<file path="config.mk">
export PLATFORM = asap7
export DESIGN_NAME = miss_fill_sequencer
export DESIGN_NICKNAME = d
export VERILOG_FILES = /design/src/rtl/miss_fill_sequencer.sv
export SDC_FILE = /design/constraint.sdc
export NUM_CORES = 1
export LEC_CHECK = 0
export BUFFER_PORTS_ARGS = -buffer_cell BUFx3_ASAP7_75t_R
export CAP_MARGIN = 30
export CORE_ASPECT_RATIO = 0.8
export CORE_MARGIN = 1
export CORE_UTILIZATION = 48
export CORNER = BC
export DETAILED_ROUTE_END_ITERATION = 6
export PLACE_DENSITY = 0.86
export SLEW_MARGIN = 20
export SYNTH_ARGS = -nofsm -noshare
export SYNTH_HDL_FRONTEND = slang
export SYNTH_SLANG_ARGS = --single-unit
</file>
<file path="constraint.sdc">
# times in ps, capacitances in fF
create_clock -name clk -period 240 [get_ports clk]
set_input_delay 48 -clock clk [delete_from_list [all_inputs] [get_ports clk]]
set_output_delay 48 -clock clk [all_outputs]
set_load 1 [all_outputs]
</file>
<file path="src/rtl/miss_fill_sequencer.sv">
// Miss handler: picks a victim way, writes it back if dirty, refills the line
// beat by beat, then pulses allocateWay so the replacement policy can update.
module miss_fill_sequencer #(
    parameter int NUM_WAYS      = 4,
    parameter int ADDRESS_WIDTH = 32,
    parameter int OFFSET_BITS   = 4,
    parameter int BEAT_COUNT    = 4
) (
    input  logic                          clk,
    input  logic                          reset_n,
    input  logic                          missValid,
    input  logic [ADDRESS_WIDTH-1:0]      missAddr,
    output logic                          missReady,
    input  logic [NUM_WAYS-1:0]           validWays,
    input  logic [NUM_WAYS-1:0]           dirtyWays,
    input  logic [NUM_WAYS-1:0]           evictionTarget,
    input  logic                          evictionReady,
    output logic [NUM_WAYS-1:0]           victimWay,
    input  logic [ADDRESS_WIDTH-1:0]      victimTagAddr,
    output logic                          memReqValid,
    input  logic                          memReqReady,
    output logic                          memReqWrite,
    output logic [ADDRESS_WIDTH-1:0]      memReqAddr,
    input  logic                          memRespValid,
    output logic                          fillWe,
    output logic [$clog2(BEAT_COUNT)-1:0] fillBeat,
    output logic [NUM_WAYS-1:0]           allocateWay,
    output logic                          protocolError
);

    localparam int                     BW        = $clog2(BEAT_COUNT);
    localparam int                     LW        = ADDRESS_WIDTH - OFFSET_BITS;
    localparam logic [BW-1:0]          LAST_BEAT = BW'(BEAT_COUNT - 1);
    localparam logic [BW-1:0]          BEAT_ONE  = BW'(1);
    localparam logic [NUM_WAYS-1:0]    WAY_ONE   = NUM_WAYS'(1);
    localparam logic [NUM_WAYS-1:0]    WAY_NONE  = {NUM_WAYS{1'b0}};

    typedef enum logic [2:0] {
        S_IDLE   = 3'd0,
        S_SELECT = 3'd1,
        S_WB_REQ = 3'd2,
        S_RD_REQ = 3'd3,
        S_REFILL = 3'd4,
        S_ALLOC  = 3'd5
    } state_t;

    state_t              state_q, state_d;
    logic [NUM_WAYS-1:0] victim_q, victim_d;
    logic [LW-1:0]       miss_line_q, miss_line_d;
    logic [BW-1:0]       beat_q, beat_d;
    logic                perr_q, perr_d;

    logic [NUM_WAYS-1:0] first_invalid_s;
    logic [NUM_WAYS-1:0] target_pick_s;
    logic                unused_bits_s;

    // Isolates the lowest set bit (two's-complement trick).
    function automatic logic [NUM_WAYS-1:0] lowest_one(input logic [NUM_WAYS-1:0] v);
        return v & (~v + WAY_ONE);
    endfunction

    function automatic logic is_onehot(input logic [NUM_WAYS-1:0] v);
        return (v != WAY_NONE) && ((v & (v - WAY_ONE)) == WAY_NONE);
    endfunction

    assign first_invalid_s = lowest_one(~validWays);
    assign target_pick_s   = lowest_one(evictionTarget);
    assign victimWay       = victim_q;
    assign fillBeat        = beat_q;
    assign protocolError   = perr_q;
    assign unused_bits_s   = ^{missAddr[OFFSET_BITS-1:0], victimTagAddr[OFFSET_BITS-1:0]};

    // Next-state and output decode for the miss sequence.
    always_comb begin
        state_d     = state_q;
        victim_d    = victim_q;
        miss_line_d = miss_line_q;
        beat_d      = beat_q;
        perr_d      = perr_q;
        missReady   = 1'b0;
        memReqValid = 1'b0;
        memReqWrite = 1'b0;
        memReqAddr  = {ADDRESS_WIDTH{1'b0}};
        fillWe      = 1'b0;
        allocateWay = WAY_NONE;
        case (state_q)
            S_IDLE: begin
                missReady = 1'b1;
                if (missValid) begin
                    miss_line_d = missAddr[ADDRESS_WIDTH-1:OFFSET_BITS];
                    state_d     = S_SELECT;
                end else begin
                    state_d = S_IDLE;
                end
            end
            S_SELECT: begin
                // An invalid way always wins; the policy is only consulted for a full set.
                if (!(&validWays)) begin
                    victim_d = first_invalid_s;
                    state_d  = S_RD_REQ;
                end else if (evictionReady) begin
                    if (evictionTarget == WAY_NONE) begin
                        perr_d  = 1'b1;
                        state_d = S_SELECT;
                    end else begin
                        victim_d = target_pick_s;
                        perr_d   = perr_q | ~is_onehot(evictionTarget);
                        if ((dirtyWays & target_pick_s) != WAY_NONE) begin
                            state_d = S_WB_REQ;
                        end else begin
                            state_d = S_RD_REQ;
                        end
                    end
                end else begin
                    state_d = S_SELECT;
                end
            end
            S_WB_REQ: begin
                memReqValid = 1'b1;
                memReqWrite = 1'b1;
                memReqAddr  = {victimTagAddr[ADDRESS_WIDTH-1:OFFSET_BITS], {OFFSET_BITS{1'b0}}};
                if (memReqReady) begin
                    state_d = S_RD_REQ;
                end else begin
                    state_d = S_WB_REQ;
                end
            end
            S_RD_REQ: begin
                memReqValid = 1'b1;
                memReqAddr  = {miss_line_q, {OFFSET_BITS{1'b0}}};
                if (memReqReady) begin
                    state_d = S_REFILL;
                end else begin
                    state_d = S_RD_REQ;
                end
            end
            S_REFILL: begin
                fillWe = memRespValid;
                if (memRespValid) begin
                    if (beat_q == LAST_BEAT) begin
                        beat_d  = {BW{1'b0}};
                        state_d = S_ALLOC;
                    end else begin
                        beat_d = beat_q + BEAT_ONE;
                    end
                end else begin
                    beat_d = beat_q;
                end
            end
            S_ALLOC: begin
                allocateWay = victim_q;
                state_d     = S_IDLE;
            end
            default: begin
                state_d = S_IDLE;
            end
        endcase
    end

    // State and datapath registers with synchronous active-low reset.
    always_ff @(posedge clk) begin
        if (!reset_n) begin
            state_q     <= S_IDLE;
            victim_q    <= WAY_NONE;
            miss_line_q <= {LW{1'b0}};
            beat_q      <= {BW{1'b0}};
            perr_q      <= 1'b0;
        end else begin
            state_q     <= state_d;
            victim_q    <= victim_d;
            miss_line_q <= miss_line_d;
            beat_q      <= beat_d;
            perr_q      <= perr_d;
        end
    end

endmodule

</file>
<file path="asap7_excerpts/config.mk">
# From asap7/config.mk (excerpt)
# The design's config.mk overrides what is set with ?=.
export DONT_USE_CELLS          = *x1p*_ASAP7* *xp*_ASAP7*
export DONT_USE_CELLS          += SDF* ICG*
export IO_PLACER_H             ?= M4
export IO_PLACER_V             ?= M5
export MIN_ROUTING_LAYER       ?= M2
export MIN_CLK_ROUTING_LAYER   ?= M4
export MAX_ROUTING_LAYER       ?= M7
</file>
<file path="asap7_excerpts/tech.lef">
# From asap7/lef/asap7_tech_1x_201209.lef (excerpt)
LAYER M2
  TYPE ROUTING ;
  DIRECTION HORIZONTAL ;
  WIDTH 0.018 ;
  PITCH 0.045 0.036 ;
END M2
LAYER M3
  TYPE ROUTING ;
  DIRECTION VERTICAL ;
  PITCH 0.036 ;
  WIDTH 0.018 ;
END M3
LAYER M4
  TYPE ROUTING ;
  DIRECTION HORIZONTAL ;
  PITCH 0.048 ;
  WIDTH 0.024 ;
END M4
LAYER M5
  TYPE ROUTING ;
  DIRECTION VERTICAL ;
  PITCH 0.048 ;
  WIDTH 0.024 ;
END M5
LAYER M6
  TYPE ROUTING ;
  DIRECTION HORIZONTAL ;
  PITCH 0.064 ;
  WIDTH 0.032 ;
END M6
LAYER M7
  TYPE ROUTING ;
  DIRECTION VERTICAL ;
  PITCH 0.064 ;
  WIDTH 0.032 ;
  TYPE ROUTING ;
  DIRECTION VERTICAL ;
END M7
# From asap7/lef/asap7sc7p5t_28_R_1x_220121a.lef (excerpt)
SITE asap7sc7p5t
  CLASS CORE ;
  SIZE 0.054 BY 0.270 ;
END asap7sc7p5t
</file>
<file path="asap7_excerpts/setRC.tcl">
# From asap7/setRC.tcl (excerpt)
# kohm/um and fF/um, for estimates until the routed wires are extracted.
set_layer_rc -layer M2 -resistance 4.62311E-02 -capacitance 1.84542E-01
set_layer_rc -layer M3 -resistance 3.63251E-02 -capacitance 1.53955E-01
set_layer_rc -layer M4 -resistance 2.03083E-02 -capacitance 1.89434E-01
set_layer_rc -layer M5 -resistance 1.93005E-02 -capacitance 1.71593E-01
set_layer_rc -layer M6 -resistance 1.18619E-02 -capacitance 1.76146E-01
set_layer_rc -layer M7 -resistance 1.25311E-02 -capacitance 1.47030E-01
set_wire_rc -signal -resistance 3.23151E-02 -capacitance 1.73323E-01
set_wire_rc -clock -resistance 5.13971E-02 -capacitance 1.44549E-01
</file>
<file path="asap7_excerpts/cells.lib">
/* An excerpt, not the whole library; the values are those that the flow read. It holds, for a
   selection of cell families, the type with the most instances after synthesis of run 1. It also
   covers part of the worst setup path after layout of run 1. Some of that path's arcs have their
   delay table, in full. Where several tables fit an arc's edges, the slowest sets its delay; tables
   that set no delay on this path are left out. The other tables are samples, cut to their first
   index points. Units and nominal conditions, the same in each file, are given once. Everything
   else is left out. */
/* asap7/lib/NLDM/asap7sc7p5t_INVBUF_RVT_FF_nldm_220122.lib.gz */
library (asap7sc7p5t_INVBUF_RVT_FF_nldm_211120) {
  delay_model : table_lookup;
  capacitive_load_unit (1,ff);
  leakage_power_unit : "1pW";
  time_unit : "1ps";
  voltage_unit : "1V";
  nom_temperature : 0;
  nom_voltage : 0.77;
  operating_conditions (PVT_0P77V_0C) {
    process : 1;
    temperature : 0;
    voltage : 0.77;
  }
  lu_table_template (delay_template_7x7_x1) {
    variable_1 : input_net_transition;
    variable_2 : total_output_net_capacitance;
  }
  cell (BUFx2_ASAP7_75t_R) {
    area : 0.0729;
    leakage_power () {
      value : 86.9786;
    }
    pin (Y) {
      direction : output;
      function : "A";
    }
    pin (A) {
      direction : input;
      capacitance : 0.577042;
      rise_capacitance : 0.577042;
      fall_capacitance : 0.576706;
    }
  }
  cell (INVx1_ASAP7_75t_R) {
    area : 0.04374;
    leakage_power () {
      value : 32.6162;
    }
    pin (Y) {
      direction : output;
      function : "!A";
      timing () {
        related_pin : "A";
        timing_sense : negative_unate;
        timing_type : combinational;
        cell_fall (delay_template_7x7_x1) {
          index_1 ("5, 10, 20, 40, 80, 160, 320");
          index_2 ("0.72, 1.44, 2.88, 5.76, 11.52, 23.04, 46.08");
          values ( \
            "4.69356, 6.37879, 9.72935, 16.3992, 29.7051, 56.2699, 109.458", \
            "5.91043, 7.93671, 11.3697, 17.9746, 31.2557, 57.8164, 110.967", \
            "7.4414, 10.1602, 14.3589, 21.2492, 34.4354, 61.0358, 114.182", \
            "9.35102, 13.0167, 18.6943, 27.2499, 40.9069, 67.4718, 120.526", \
            "11.6061, 16.525, 24.021, 35.6269, 53.035, 80.1167, 133.667", \
            "14.0438, 20.6049, 30.6629, 45.8437, 69.4384, 104.651, 159.314", \
            "15.9662, 24.7547, 38.2493, 58.9832, 90.5531, 137.12, 207.424" \
          );
        }
      }
    }
    pin (A) {
      direction : input;
      capacitance : 0.683716;
      rise_capacitance : 0.683678;
      fall_capacitance : 0.683716;
    }
  }
}
/* asap7/lib/NLDM/asap7sc7p5t_OA_RVT_FF_nldm_211120.lib.gz */
library (asap7sc7p5t_OA_RVT_FF_nldm_211120) {
  lu_table_template (delay_template_7x7_x1) {
    variable_1 : input_net_transition;
    variable_2 : total_output_net_capacitance;
  }
  cell (OA211x2_ASAP7_75t_R) {
    area : 0.11664;
    leakage_power () {
      value : 109.87;
    }
    pin (Y) {
      direction : output;
      function : "(A1 * B * C) + (A2 * B * C)";
      timing () {
        related_pin : "C";
        timing_sense : positive_unate;
        timing_type : combinational;
        when : "(A1 * !A2 * B)";
        cell_rise (delay_template_7x7_x1) {
          index_1 ("5, 10, 20, 40, 80, 160, 320");
          index_2 ("1.44, 2.88, 5.76, 11.52, 23.04, 46.08, 92.16");
          values ( \
            "20.1835, 23.0649, 27.8431, 36.1717, 51.6975, 82.0928, 142.643", \
            "20.9652, 23.8461, 28.6242, 36.9499, 52.4882, 82.8829, 143.434", \
            "22.3236, 25.1895, 29.9572, 38.2883, 53.8233, 84.2175, 144.767", \
            "24.4322, 27.3578, 32.189, 40.579, 56.1296, 86.5249, 147.072", \
            "27.3216, 30.3027, 35.2311, 43.6809, 59.3364, 89.784, 150.368", \
            "30.6664, 33.7956, 38.8973, 47.5049, 63.2031, 93.6622, 154.339", \
            "32.2496, 35.7184, 41.1162, 50.001, 65.8788, 96.4261, 157.123" \
          );
        }
      }
    }
    pin (A1) {
      direction : input;
      capacitance : 0.541166;
      rise_capacitance : 0.536639;
      fall_capacitance : 0.541166;
    }
    pin (A2) {
      direction : input;
      capacitance : 0.570419;
      rise_capacitance : 0.570067;
      fall_capacitance : 0.570419;
    }
    pin (B) {
      direction : input;
      capacitance : 0.437017;
      rise_capacitance : 0.437017;
      fall_capacitance : 0.430291;
    }
    pin (C) {
      direction : input;
      capacitance : 0.447261;
      rise_capacitance : 0.447261;
      fall_capacitance : 0.439142;
    }
  }
}
/* asap7/lib/NLDM/asap7sc7p5t_SIMPLE_RVT_FF_nldm_211120.lib.gz */
library (asap7sc7p5t_SIMPLE_RVT_FF_nldm_250407) {
  cell (NAND2x1_ASAP7_75t_R) {
    area : 0.08748;
    cell_leakage_power : 73.0228;
    leakage_power () {
      value : 73.0228;
    }
    pin (Y) {
      direction : output;
      function : "(!A) + (!B)";
    }
    pin (A) {
      direction : input;
      capacitance : 1.07898;
      rise_capacitance : 1.07898;
      fall_capacitance : 1.04531;
    }
    pin (B) {
      direction : input;
      capacitance : 1.08055;
      rise_capacitance : 1.07894;
      fall_capacitance : 1.08055;
    }
  }
}
/* asap7/lib/NLDM/asap7sc7p5t_SEQ_RVT_FF_nldm_220123.lib */
library (asap7sc7p5t_SEQ_RVT_FF_nldm_220123) {
  power_lut_template (passive_power_template_7x1) {
    variable_1 : input_transition_time;
  }
  cell (DFFHQNx1_ASAP7_75t_R) {
    area : 0.2916;
    leakage_power () {
      value : 150.698;
    }
    pin (QN) {
      direction : output;
      function : "IQN";
    }
    pin (CLK) {
      direction : input;
      capacitance : 0.52201;
      rise_capacitance : 0.517449;
      fall_capacitance : 0.52201;
      internal_power () {
        when : "(!D * !QN)";
        fall_power (passive_power_template_7x1) {
          index_1 ("5, 10");
          values ( \
            "0.729938, 0.724046" \
          );
        }
      }
    }
    pin (D) {
      direction : input;
      capacitance : 0.62135;
      rise_capacitance : 0.62135;
      fall_capacitance : 0.619256;
    }
    ff (IQN,IQNN) {
      clocked_on : "CLK";
      next_state : "!D";
    }
  }
}
</file>
; ---- Cells and area after synthesis of run 1, for the excerpt's cell types
[synth_cells_by_type]
columns = lib_cell, count, area_um2
row1 = NAND2x1, 62, 5.424
row2 = OA211x2, 61, 7.115
row3 = DFFHQNx1, 38, 11.081
row4 = INVx1, 19, 0.831
row5 = BUFx2, 17, 1.239
row6 = types not in the excerpt (25), 66, 7.115
row7 = all cells, 263, 32.805

; ---- Worst setup path after layout of run 1, arc by arc
; Extracted parasitics: loads include the wires, and delays are computed at the effective capacitance, not at the whole load.
[layout_launch]
kind = register -> output
launch_clock_arrival_ps = 36.6
[layout_path_arcs]
columns = lib_cell, arc, edge_in_out, input_wire_delay_ps, input_slew_ps, output_load_fF, arc_delay_ps, out_arrival_ps
row1 = DFFHQNx1, CLK to QN, rise to rise, 0.0, 22.9, 1.53, 42.1, 78.6
row2 = INVx1, A to Y, rise to fall, 0.1, 17.8, 2.73, 13.2, 92.0
row3 = BUFx12, A to Y, fall to fall, 0.2, 17.6, 51.61, 26.1, 118.2
row4 = NAND2x1, A to Y, fall to rise, 21.8, 73.6, 0.65, 21.3, 161.3
row5 = OA211x2, C to Y, rise to rise, 0.1, 21.4, 0.75, 21.1, 182.4
row6 = BUFx3, A to Y, rise to rise, 0.1, 9.6, 1.17, 12.7, 195.1
[layout_capture]
t_arrival_ps = 195.2
t_required_ps = 192.0
setup_slack_ps = -3.2

==> summary by stage, run 1 <==
Critical path
The worst setup path is launched from a flop. Data arrives at the worst endpoint at 195 ps. The critical path goes through INVx1 > BUFx12 > NAND2x1 > OA211x2 > BUFx3. The largest delay contributor family on the critical path is buffers and inverters.

Along the worst path, the maximum fanout reaches 56. The slowest stage of the critical path belongs to the cell DFFHQNx1. The kind of critical path is reg -> out. Together, buffers and inverters on the worst path number 3. For the worst setup path, the data required time is 192 ps. STA classifies the critical path endpoint as an output port.

The maximum single-stage delay on the critical path is 42 ps.

Routing
Dividing the detail-routed wire length by the instance count gives 1.72 um. After detailed routing, the number of remaining DRC violations is 0. The via count is 2862. The first-iteration detailed-routing DRC count is 85. The detailed-route vias per instance is 6.81.

The sum of routed wire length over all layers is 723 um. In this run the remaining antenna-violating nets after routing total 0. The length of the first detailed-routing pass in iterations is 3.

Floorplanning
The core area is 66.9 um2. The die is 11.2 um wide. The initial utilization of the core area, before any placement, comes to 0.490. From bottom edge to top edge, the die measures 9.39 um.

Row generation in the floorplan step produced 27 rows. The area of the die is 106 um2. The number of placed I/O pins is 129.

GRT
The via count of the first global-routing pass came to 2554. The wire length of the first global-routing pass is 1130 um. The sum of overflow across all layers after global routing is 0.

The overall routing resource usage is 0.0818. The maximum number of pins on one net before global-route repair is 57.

Synth
The count of different cell masters after synthesis is 30. In the post-synthesis netlist, the biggest area contributors are DFFHQNx1 (34%), OA211x2 (22%), NAND2x1 (17%), BUFx2 (3.8%), OR3x1 (2.7%). For this run, the number of Yosys warnings is 1. The total standard cell area after synthesis is 32.8 um2. After synthesis, the mean cell area works out to 0.125 um2. The largest total area in the synthesized netlist belongs to DFFHQNx1.

The share of flip-flops with an asynchronous set or reset after synthesis is 0. The sequential-to-total area share from yosys stat is 0.338. The post-synthesis sequential element count is 38.

Synthesis handed over a netlist of 263 instances. The share of synthesized area in the top cell type comes to 0.338. The dominant register cell in the synthesized netlist is DFFHQNx1. By instance count, the leading cell after synthesis is NAND2x1. The commonest cells after synthesis are NAND2x1 (62), OA211x2 (61), DFFHQNx1 (38), INVx1 (19), BUFx2 (17).

Clocking
The clock tree synthesis step divided the H-tree into 2 levels. The clock-pin slew on the worst setup and hold paths is 25 ps. The clock tree root driver cell is BUFx2. The number of clock sinks is 38. The TritonCTS buffer count is 5. The worst-case clock buffer depth is 2.

The clock latency reported for the late side of the worst-skew pair is 38 ps. The number of buffers inserted for hold repair after clock tree synthesis is 0. The CTS tree is done.

STA
The final hold violation count is 0. The setup skew after layout is 3.06 ps. Dividing the final minimum period by the clock period gives 1.01. The actual transition at the worst max-transition pin is 103 ps. The final max-slew violation count came to 0. Setup repair after global routing could not meet its margin everywhere. The maximum clock frequency is 4110 MHz. The number of endpoints failing setup at the final stage is 9. Setup slack on the critical path of the routed design comes to -3.24 ps.

The routed design could run at a clock period as short as 243 ps. The worst slew margin relative to its limit is 0.679. The final-layout worst hold slack is 26.4 ps.

Place
The sum of net half-perimeters after detailed placement is 549 um. In this run the tool buffered the top-level ports with 116 buffer cells. The final RePlAce weighted congestion is 0.538.

Counting tap cells, the placed design contains a total of 412 instances. The worst slack at placement is 24.8 ps.

Final layout
The utilization of the core after routing is 0.654. Compared with the post-synthesis result, the final layout area differs by 33.4%. 0 antenna diodes ended up in the layout. Of the cells placed in the final design, the portion with a size suffix greater than 1 is 0.560.

After the flow finishes, the layout carries non-filler instances totaling 420. In the final design database the tool counted 448 nets.

Power and ir drop
Summed over all cells, the static leakage comes to 0.0302 uW. VDD sags by at most 5070 uV. The power density relative to cell area is 19000 nW/um2.

Flow run
The max-capacitance violation count is 0.

Min path
The classification of the worst-slack hold path is in -> reg.

Run status
The flow ran to the end, but the final reports show violations. The final reports fail on negative setup slack.
## placed cells by master, fill, tap and decap left out, drive strengths merged
| cell type | count |
|---|---|
| AOI21 | 3 |
| DFFHQN | 38 |
| AND3 | 6 |
| XOR2 | 1 |
| OA21 | 6 |
| INV | 19 |
| OR5 | 1 |
| AND5 | 1 |
| AND2 | 2 |
| OR4 | 5 |
| AND4 | 2 |
| NAND3 | 2 |
| NAND2 | 62 |
| AO21 | 3 |
| TIELO | 4 |
| XNOR2 | 2 |
| AO22 | 1 |
| OAI21 | 2 |
| BUF | 127 |
| AOI211 | 1 |
| OR2 | 1 |
| NOR2 | 5 |
| OR3 | 10 |
| AO32 | 1 |
| OA211 | 61 |
## routing by layer
metal  GRT usage  share of wire  routed length, um  vias up
M1             -              -                  -     1123
M2         0.184           0.37                265     1454
M3         0.138           0.43                308      207
M4        0.0352           0.11                 82       76
M5        0.0490          0.091                 66        2
M6             0              0                  0        0
M7             0              0                  0        -
## where the power goes
group,switching (uW),internal (uW),leakage (uW),total (uW)
clock,76.2,84.3,0.000674,161
sequential,29.9,296,0.00619,325
combinational,151,196,0.0234,347
## state kept, by name, indices dropped and copies added (netlist names)
name and count:
victimWay 4, miss_line_q 28, state_q 3, fillBeat 2, protocolError 1
## metrics by stage
step	instance area [um2]	TNS (ps)	total power, uW
floorplan	32.9	0	590
global placement	42.6	0	669
detailed placement	42.6	0	672
CTS	43.5	0	828
global route	43.8	-0.362	859
finish	43.8	-17.1	833
## final cells by class
class                   instances  area (um2)
fillers                       363        23.2
multi-input cells             178        18.6
flip-flops and latches         38        11.1
repair buffers                120        10.7
well taps                      54        1.57
clock buffers                   7       0.831
inverters                      19       0.831
tie cells                       4       0.175
## cells by family after synthesis
kind of cell	after synthesis	synth area share
other	1	0.00133
and+or+nand+nor	97	0.272
xor gates and xnor gates	3	0.0147
AOI/OAI and AO/OA	78	0.274
DFF	38	0.338
buffers and inverters	46	0.0996
## what timing repair did
action	in CTS	in global routing
pin swaps	0	0
gates resized for setup	2	5
hold endpoints to repair	0	0
setup endpoints to repair	28	28
setup buffers	0	1
## worst paths after layout
kind                       from              end  slack [ps]  cells after the start
setup reg to reg     state_q[2]   miss_line_q[4]          47                      5
hold / removal     missAddr[16]  miss_line_q[12]          26                      2
hold reg to reg   protocolError    protocolError          47                      2
setup / recovery     state_q[0]   memReqAddr[15]          -3                      5
No activity file was read; power rests on OpenSTA's default activity.
==> run 2: changes to the inputs <==
CELL_PAD_IN_SITES_DETAIL_PLACEMENT = 1   (was unset)
CELL_PAD_IN_SITES_GLOBAL_PLACEMENT = 1   (was unset)
CORE_UTILIZATION = 35   (was 48)
PLACE_DENSITY = 0.85   (was 0.86)
==> summary by stage, run 2 (synthesis results as in run 1) <==
Run status
The run finished with clean final reports.

Power and ir drop
The register share of total power came to 0.379 (-0.012). The power density relative to cell area is 19500 nW/um2 (+2.6%). The net switching power of the design came to 266 uW (+3.6%). The leakage power of the design is 0.0304 uW (+0.48%). The combinational fraction of design power is 0.399 (-0.017). The clock power share is 0.222 (+0.029). The total power consumption of the routed design is 863 uW (+3.6%). The net switching fraction of the power was 0.309 (about the same).

The largest vdd supply drop is 5090 uV (+0.39%). The internal portion of total power is 596 uW (+3.6%).

Critical path
The signal on the critical path passes through INVx1 > BUFx3 > NAND2x1 > OA211x2 > BUFx3. The combined buffer and inverter count along the critical path is 3 (unchanged). The slowest cell on the critical path is DFFHQNx1. In this run the critical register-to-register path is captured at miss_line_q[6].

The kind of critical path is reg -> out. The worst setup path is captured at an output port. The number of gates on the worst path with buffers counted was 5 (unchanged).

The data arrival time of the worst path is 184 ps (-11 ps). The cell seen most often among critical-path stages is BUFx3. In this run the critical register-to-register path is launched from state_q[0].

The worst reg2reg path depth came to 6 (+1). The critical path ends at memReqAddr[12]. Tracing the worst setup path back leads to its startpoint at state_q[0]. The maximum single-stage delay on the critical path was 40 ps (-2 ps). STA classifies the critical path startpoint as a flop.

The required time of the worst setup path is 192 ps (about the same). The worst reg-to-reg setup slack is 57 ps (+10 ps). The largest delay contributor family on the critical path is buffers and inverters.

The maximum fanout along the worst path was 26 (-54%).

Final layout
The share of layout cells above drive strength 1 is 0.561 (+0.000866). The layout filler cell count is 650 (+79%). In the layout the commonest cells are BUFx3 (120), NAND2x1 (62), OA211x2 (61), DFFHQNx1 (37), INVx1 (19). The final instance area is 44.2 um2 (+0.97%). The flip-flop count of the largest register after layout is 28 (unchanged).

Leaving out fill and tap cells, the most frequent cell in the layout is BUFx3. The utilization of the core after routing is 0.491 (-0.163). miss_line_q holds more flip-flops than any other register. The count of nets after finishing is 450 (+0.45%). The area of combinational cells with multiple inputs is 18.5 um2 (-0.47%). The flip-flop and latch area is 11.1 um2 (unchanged). The layout overhead on the synthesized area is 34.7%. The count of antenna diodes in the layout is 0 (unchanged).

Routing
The M4 layer wire length in the routed design is 85 um (+3.7%). The average wire length per cell after detail routing came to 1.95 um (+13%). The number of antenna-violating nets in the routed design is 0 (unchanged). The first-iteration detailed-routing DRC count is 59 (-31%).

The M2 routed wirelength after detailed routing was 328 um (+24%). The via count was 2831 (-1.1%). The length of the first detailed-routing pass in iterations was 4 (+1). The wire length on M3 is 374 um (+21%). The detailed-route vias per instance is 6.57 (-3.6%). The DRC violations left is 0 (unchanged). The sum of routed wire length over all layers is 842 um (+16%).

STA
The final max-slew violation count was 0 (unchanged). The worst slew margin relative to its limit is 0.737 (+0.0585). The final hold violation count is 0 (unchanged). The setup skew after layout is 1.46 ps (-1.60 ps). The time the worst path needs with I/O delays and setup is 232 ps (-11.0 ps). The maximum clock frequency was 4310 MHz (+4.7%). The number of endpoints failing setup at the final stage is 0 (-9). The actual transition at the worst max-transition pin came to 84.1 ps (-18.7 ps).

The final worst-path cycle share is 0.968 (-0.0458). Setup repair after global routing left no endpoint under its margin. The setup TNS is 0 ps (+17.1 ps). The final critical-path setup slack was 7.76 ps (+11.0 ps).

Clocking
The clock-pin slew on the worst setup and hold paths is 18 ps (-7 ps). The clock latency reported for the late side of the worst-skew pair came to 41 ps (+3 ps). TritonCTS built the clock tree. The cell sitting at the root of the clock tree is a BUFx4. The number of buffers inserted for hold repair after clock tree synthesis was 0 (unchanged). The number of clock sinks is 38 (unchanged). The worst-case clock buffer depth is 2 (unchanged). The maximum level of the CTS H-tree came to 2 (unchanged).

The TritonCTS buffer count came to 5 (unchanged).

Floorplanning
The initial core utilization is 0.365 (-0.125). The area of the die is 137 um2 (+29%). The floorplan die height is 10.7 um (+13%).

The core area is 89.9 um2 (+34%). The number of core rows was 31 (+15%). The die width came to 12.8 um (+14%). The number of placed I/O pins is 129 (unchanged).

Min path
In this run the worst hold path is classified as in -> reg.

Flow run
The max-capacitance violation count came to 0 (unchanged).

Place
The final RePlAce weighted congestion is 0.511 (-4.9%). The worst slack at placement is 38.9 ps (+14.1 ps). The number of input and output port buffers inserted was 116 (unchanged). The sum of net half-perimeters after detailed placement came to 647 um (+18%). The placed instance area is 43.0 um2 (+1.0%).

GRT
The maximum number of pins on one net before global-route repair was 57 (unchanged). The sum of overflow across all layers after global routing is 0 (unchanged). The wire length of the first global-routing pass is 1310 um (+16%).

The via count of the first global-routing pass is 2773 (+8.6%). The overall routing resource usage is 0.0739 (-0.00787).
[run 2: power groups by stage]
| stage | Clock, uW | Combinational (uW) | Sequential, uW |
|---|---|---|---|
| final | 192 | 345 | 327 |
| after CTS | 195 | 346 | 327 |
| after floorplan | 0 | 257 | 333 |
| after global placement | 0 | 341 | 335 |
| after global routing | 202 | 362 | 329 |
| after detailed placement | 0 | 344 | 335 |
[run 2: worst min path at each step]
stage | end | cells past startpoint | slack (ps) | startpoint
floorplan | protocolError | 2 | 46 | protocolError
global placement | protocolError | 2 | 46 | protocolError
detailed placement | protocolError | 2 | 47 | protocolError
CTS | miss_line_q[9] | 2 | 23 | missAddr[13]
global route | miss_line_q[9] | 2 | 21 | missAddr[13]
finish | miss_line_q[9] | 2 | 24 | missAddr[13]
[run 2: metrics by stage]
step                      cells  hold WS [ps]
after floorplan             266          46.3
after global placement      423          46.0
after detailed placement    423          46.5
after CTS                   431          23.0
after global routing        431          21.5
final                       431          23.7
[run 2: cell type report]
cell class | instances | area share
timing repair buffer | 122 | 0.243
multi-input combinational | 178 | 0.418
clock buffer | 7 | 0.0221
tie | 4 | 0.00396
sequential | 38 | 0.251
inverter | 19 | 0.0188
clock inverter | 1 | 0.00165
tap | 62 | 0.0409
[run 2: worst reg2reg max path: cells and delay by family (launching register included)]
| kind | cells | stage delay [ps] |
|---|---|---|
| AO/OA/AOI/OAI | 1 | 22 |
| buffers and inverters | 2 | 45 |
| flip-flops | 1 | 41 |
| AND/OR/NAND/NOR | 3 | 68 |
[run 2: metal layers]
metal,up-vias,GRT usage,part of all wire
M7,-,0,0
M6,0,0,0
M5,0,0.0291,0.065
M4,71,0.0364,0.10
M3,180,0.139,0.44
M2,1452,0.158,0.39
M1,1128,-,-
[run 2: what timing repair did]
item / 4_1_cts / 5_1_grt
setup endpoints to repair: 28 / 14
setup buffers: 0 / 0
resized for setup: 1 / 3
==> run 3: changes to the inputs <==
--- a/config.mk
+++ b/config.mk
@@ -16,2 +16,3 @@
 export DETAILED_ROUTE_END_ITERATION = 6
+export HOLD_SLACK_MARGIN = 12.0
 export PLACE_DENSITY = 0.85
==> constraint.sdc (replaced) <==
# times in ps, capacitances in fF
create_clock -name clk -period 240 [get_ports clk]
set_input_delay 24 -clock clk [delete_from_list [all_inputs] [get_ports clk]]
set_output_delay 24 -clock clk [all_outputs]
set_load 1 [all_outputs]
==> summary by stage, run 3 (synthesis results as in run 1) <==
Critical path
The worst setup path is captured at an output port. The critical path goes through INVx1 > BUFx6f > NAND2x1 > OA211x2 > BUFx3. The data arrival time of the worst path is 211 ps (+26 ps).

The required time of the worst setup path is 216 ps (+24 ps). For this design, the slowest cell found on the critical path is DFFHQNx1. The maximum single-stage delay on the critical path came to 60 ps (+20 ps). The combined buffer and inverter count along the critical path is 3 (unchanged).

Broken down by cell family, the worst path's largest delay share belongs to buffers and inverters. The worst setup path is of the reg -> out kind. The worst setup path is launched from a flop. The maximum fanout along the worst path is 31 (+19%).

Power and ir drop
The largest vdd supply drop is 4700 uV (-7.6%). The power density relative to cell area came to 17700 nW/um2 (-9.4%). The total power consumption of the routed design is 827 uW (-4.2%).

The leakage power of the design is 0.0317 uW (+4.2%).

Final layout
Leaving out fill and tap cells, the most frequent cells in the layout are BUFx3 (116), NAND2x1 (62), OA211x2 (61), BUFx2 (45), DFFHQNx1 (38). More flip-flops sit in one register than any other, and that register is miss_line_q. The layout filler cell count was 680 (+4.6%). The share of layout cells above drive strength 1 is 0.600 (+0.0395). The library cell used most frequently in the layout, excluding fill and tap cells, is BUFx3. Compared with the post-synthesis result, the final layout area differs by 42.5%. The flip-flop count of the largest register after layout is 28 (unchanged). The count of antenna diodes in the layout came to 0 (unchanged).

The count of nets after finishing came to 490 (+8.9%). The final instance area came to 46.7 um2 (+5.8%).

STA
The final worst-path cycle share came to 0.977 (+0.00970). The final max-slew violation count is 0 (unchanged). The final critical-path setup slack is 5.43 ps (-2.33 ps). The number of endpoints failing setup at the final stage is 0 (unchanged).

The worst slew margin relative to its limit is 0.621 (-0.116). The maximum clock frequency is 4260 MHz (-0.99%). The setup skew after layout is 2.45 ps (+0.996 ps).

The setup TNS is 0 ps (unchanged). The final hold violation count is 0 (unchanged). The actual transition at the worst max-transition pin is 121 ps (+37.3 ps). The final-layout worst hold slack is 12.2 ps (-11.5 ps). The time the worst path needs with I/O delays and setup is 235 ps (+2.33 ps).

GRT
The sum of overflow across all layers after global routing is 0 (unchanged). The via count of the first global-routing pass was 2926 (+5.5%). The maximum number of pins on one net before global-route repair is 57 (unchanged). The wire length of the first global-routing pass came to 1400 um (+7.0%). The overall routing resource usage is 0.0788 (+0.00489).

Run status
The flow ran to the end, and the final reports show no timing, DRC or antenna violations.

Clocking
The clock latency reported for the late side of the worst-skew pair is 41 ps (about the same). The clock-pin slew on the worst setup and hold paths came to 18 ps (about the same). The CTS tree is done. The worst-case clock buffer depth is 2 (unchanged). The post-CTS setup buffer count is 0 (unchanged). The maximum level of the CTS H-tree is 2 (unchanged). The number of clock sinks is 38 (unchanged). The clock tree root driver cell is BUFx4. The TritonCTS buffer count was 5 (unchanged).

Routing
The number of antenna-violating nets in the routed design is 0 (unchanged). The DRC violations left is 0 (unchanged). The via count is 3049 (+7.7%). The length of the first detailed-routing pass in iterations is 3 (-1). The first-iteration detailed-routing DRC count is 61 (+3.4%). The sum of routed wire length over all layers is 924 um (+9.7%). The average wire length per cell after detail routing is 1.97 um (+0.63%). The detailed-route vias per instance is 6.49 (-1.2%).

Floorplanning
The floorplan die height came to 10.7 um (unchanged). The die width is 12.8 um (unchanged). The core area is 89.9 um2 (unchanged). The number of core rows is 31 (unchanged). The initial core utilization is 0.365 (unchanged). The number of placed I/O pins is 129 (unchanged). The area of the die was 137 um2 (unchanged).

Place
The number of input and output port buffers inserted came to 116 (unchanged). The placed instance area is 42.9 um2 (-0.34%). The final RePlAce weighted congestion is 0.525 (+2.7%). The worst slack at placement is 45.6 ps (+6.65 ps).

The sum of net half-perimeters after detailed placement is 637 um (-1.4%).

Min path
The classification of the worst-slack hold path is in -> reg.

Flow run
The max-capacitance violation count is 0 (unchanged).
[run 3: changes by cell type in the layout (fill, tap and decap cells not counted), sizes merged]
| cell | change |
|---|---|
| BUF | +40 |
| INV | -1 |
[run 3: tightest hold or removal path: stages]
cell     delay [ps]
BUFx2            11
BUFx3            11
OA211x2          21
[run 3: power breakdown]
part           switching, uW  total (uW)  leakage (uW)  internal (uW)
sequential              34.4         331       0.00615            296
clock                   77.3         138      0.000468           60.8
combinational            155         358        0.0251            203
total                    266         827        0.0317            560
[run 3: timing repair]
action,in CTS,in global routing
hold buffers,35,8
endpoints found under the hold margin,32,8
gates resized for setup,0,1
endpoints found under the setup margin,0,28
[run 3: cell type report]
| class | count | area, um2 | area share |
|---|---|---|---|
| sequential | 38 | 11.1 | 0.237 |
| tie | 4 | 0.175 | 0.00374 |
| clock buffer | 7 | 0.656 | 0.0140 |
| inverter | 19 | 0.831 | 0.0178 |
| tap | 62 | 1.81 | 0.0387 |
| timing repair buffer | 162 | 13.7 | 0.294 |
| multi-input combinational | 178 | 18.5 | 0.395 |
[run 3: per-stage QoR]
stage | util | instances
floorplan | - | 266
global placement | 0.477 | 420
detailed placement | 0.477 | 420
CTS | 0.513 | 462
global route | 0.520 | 470
finish | 0.520 | 470
[run 3: path summary, 6_finish.rpt]
path	from	to	slack, ps	cells after the start
setup / recovery	state_q[0]	memReqAddr[29]	5	5
hold / removal	missAddr[23]	miss_line_q[19]	12	3
hold reg to reg	victimWay[2]	victimWay[2]	50	3
setup reg to reg	state_q[0]	protocolError	28	6
[run 3: metal layers]
layer,vias up,global-route usage,part of all wire,routed length (um)
M6,0,0,0,0
M3,179,0.147,0.45,418
M1,1207,-,-,-
M4,76,0.0300,0.085,79
M5,0,0.0366,0.076,70
M2,1587,0.173,0.39,356
M7,-,0,0,0
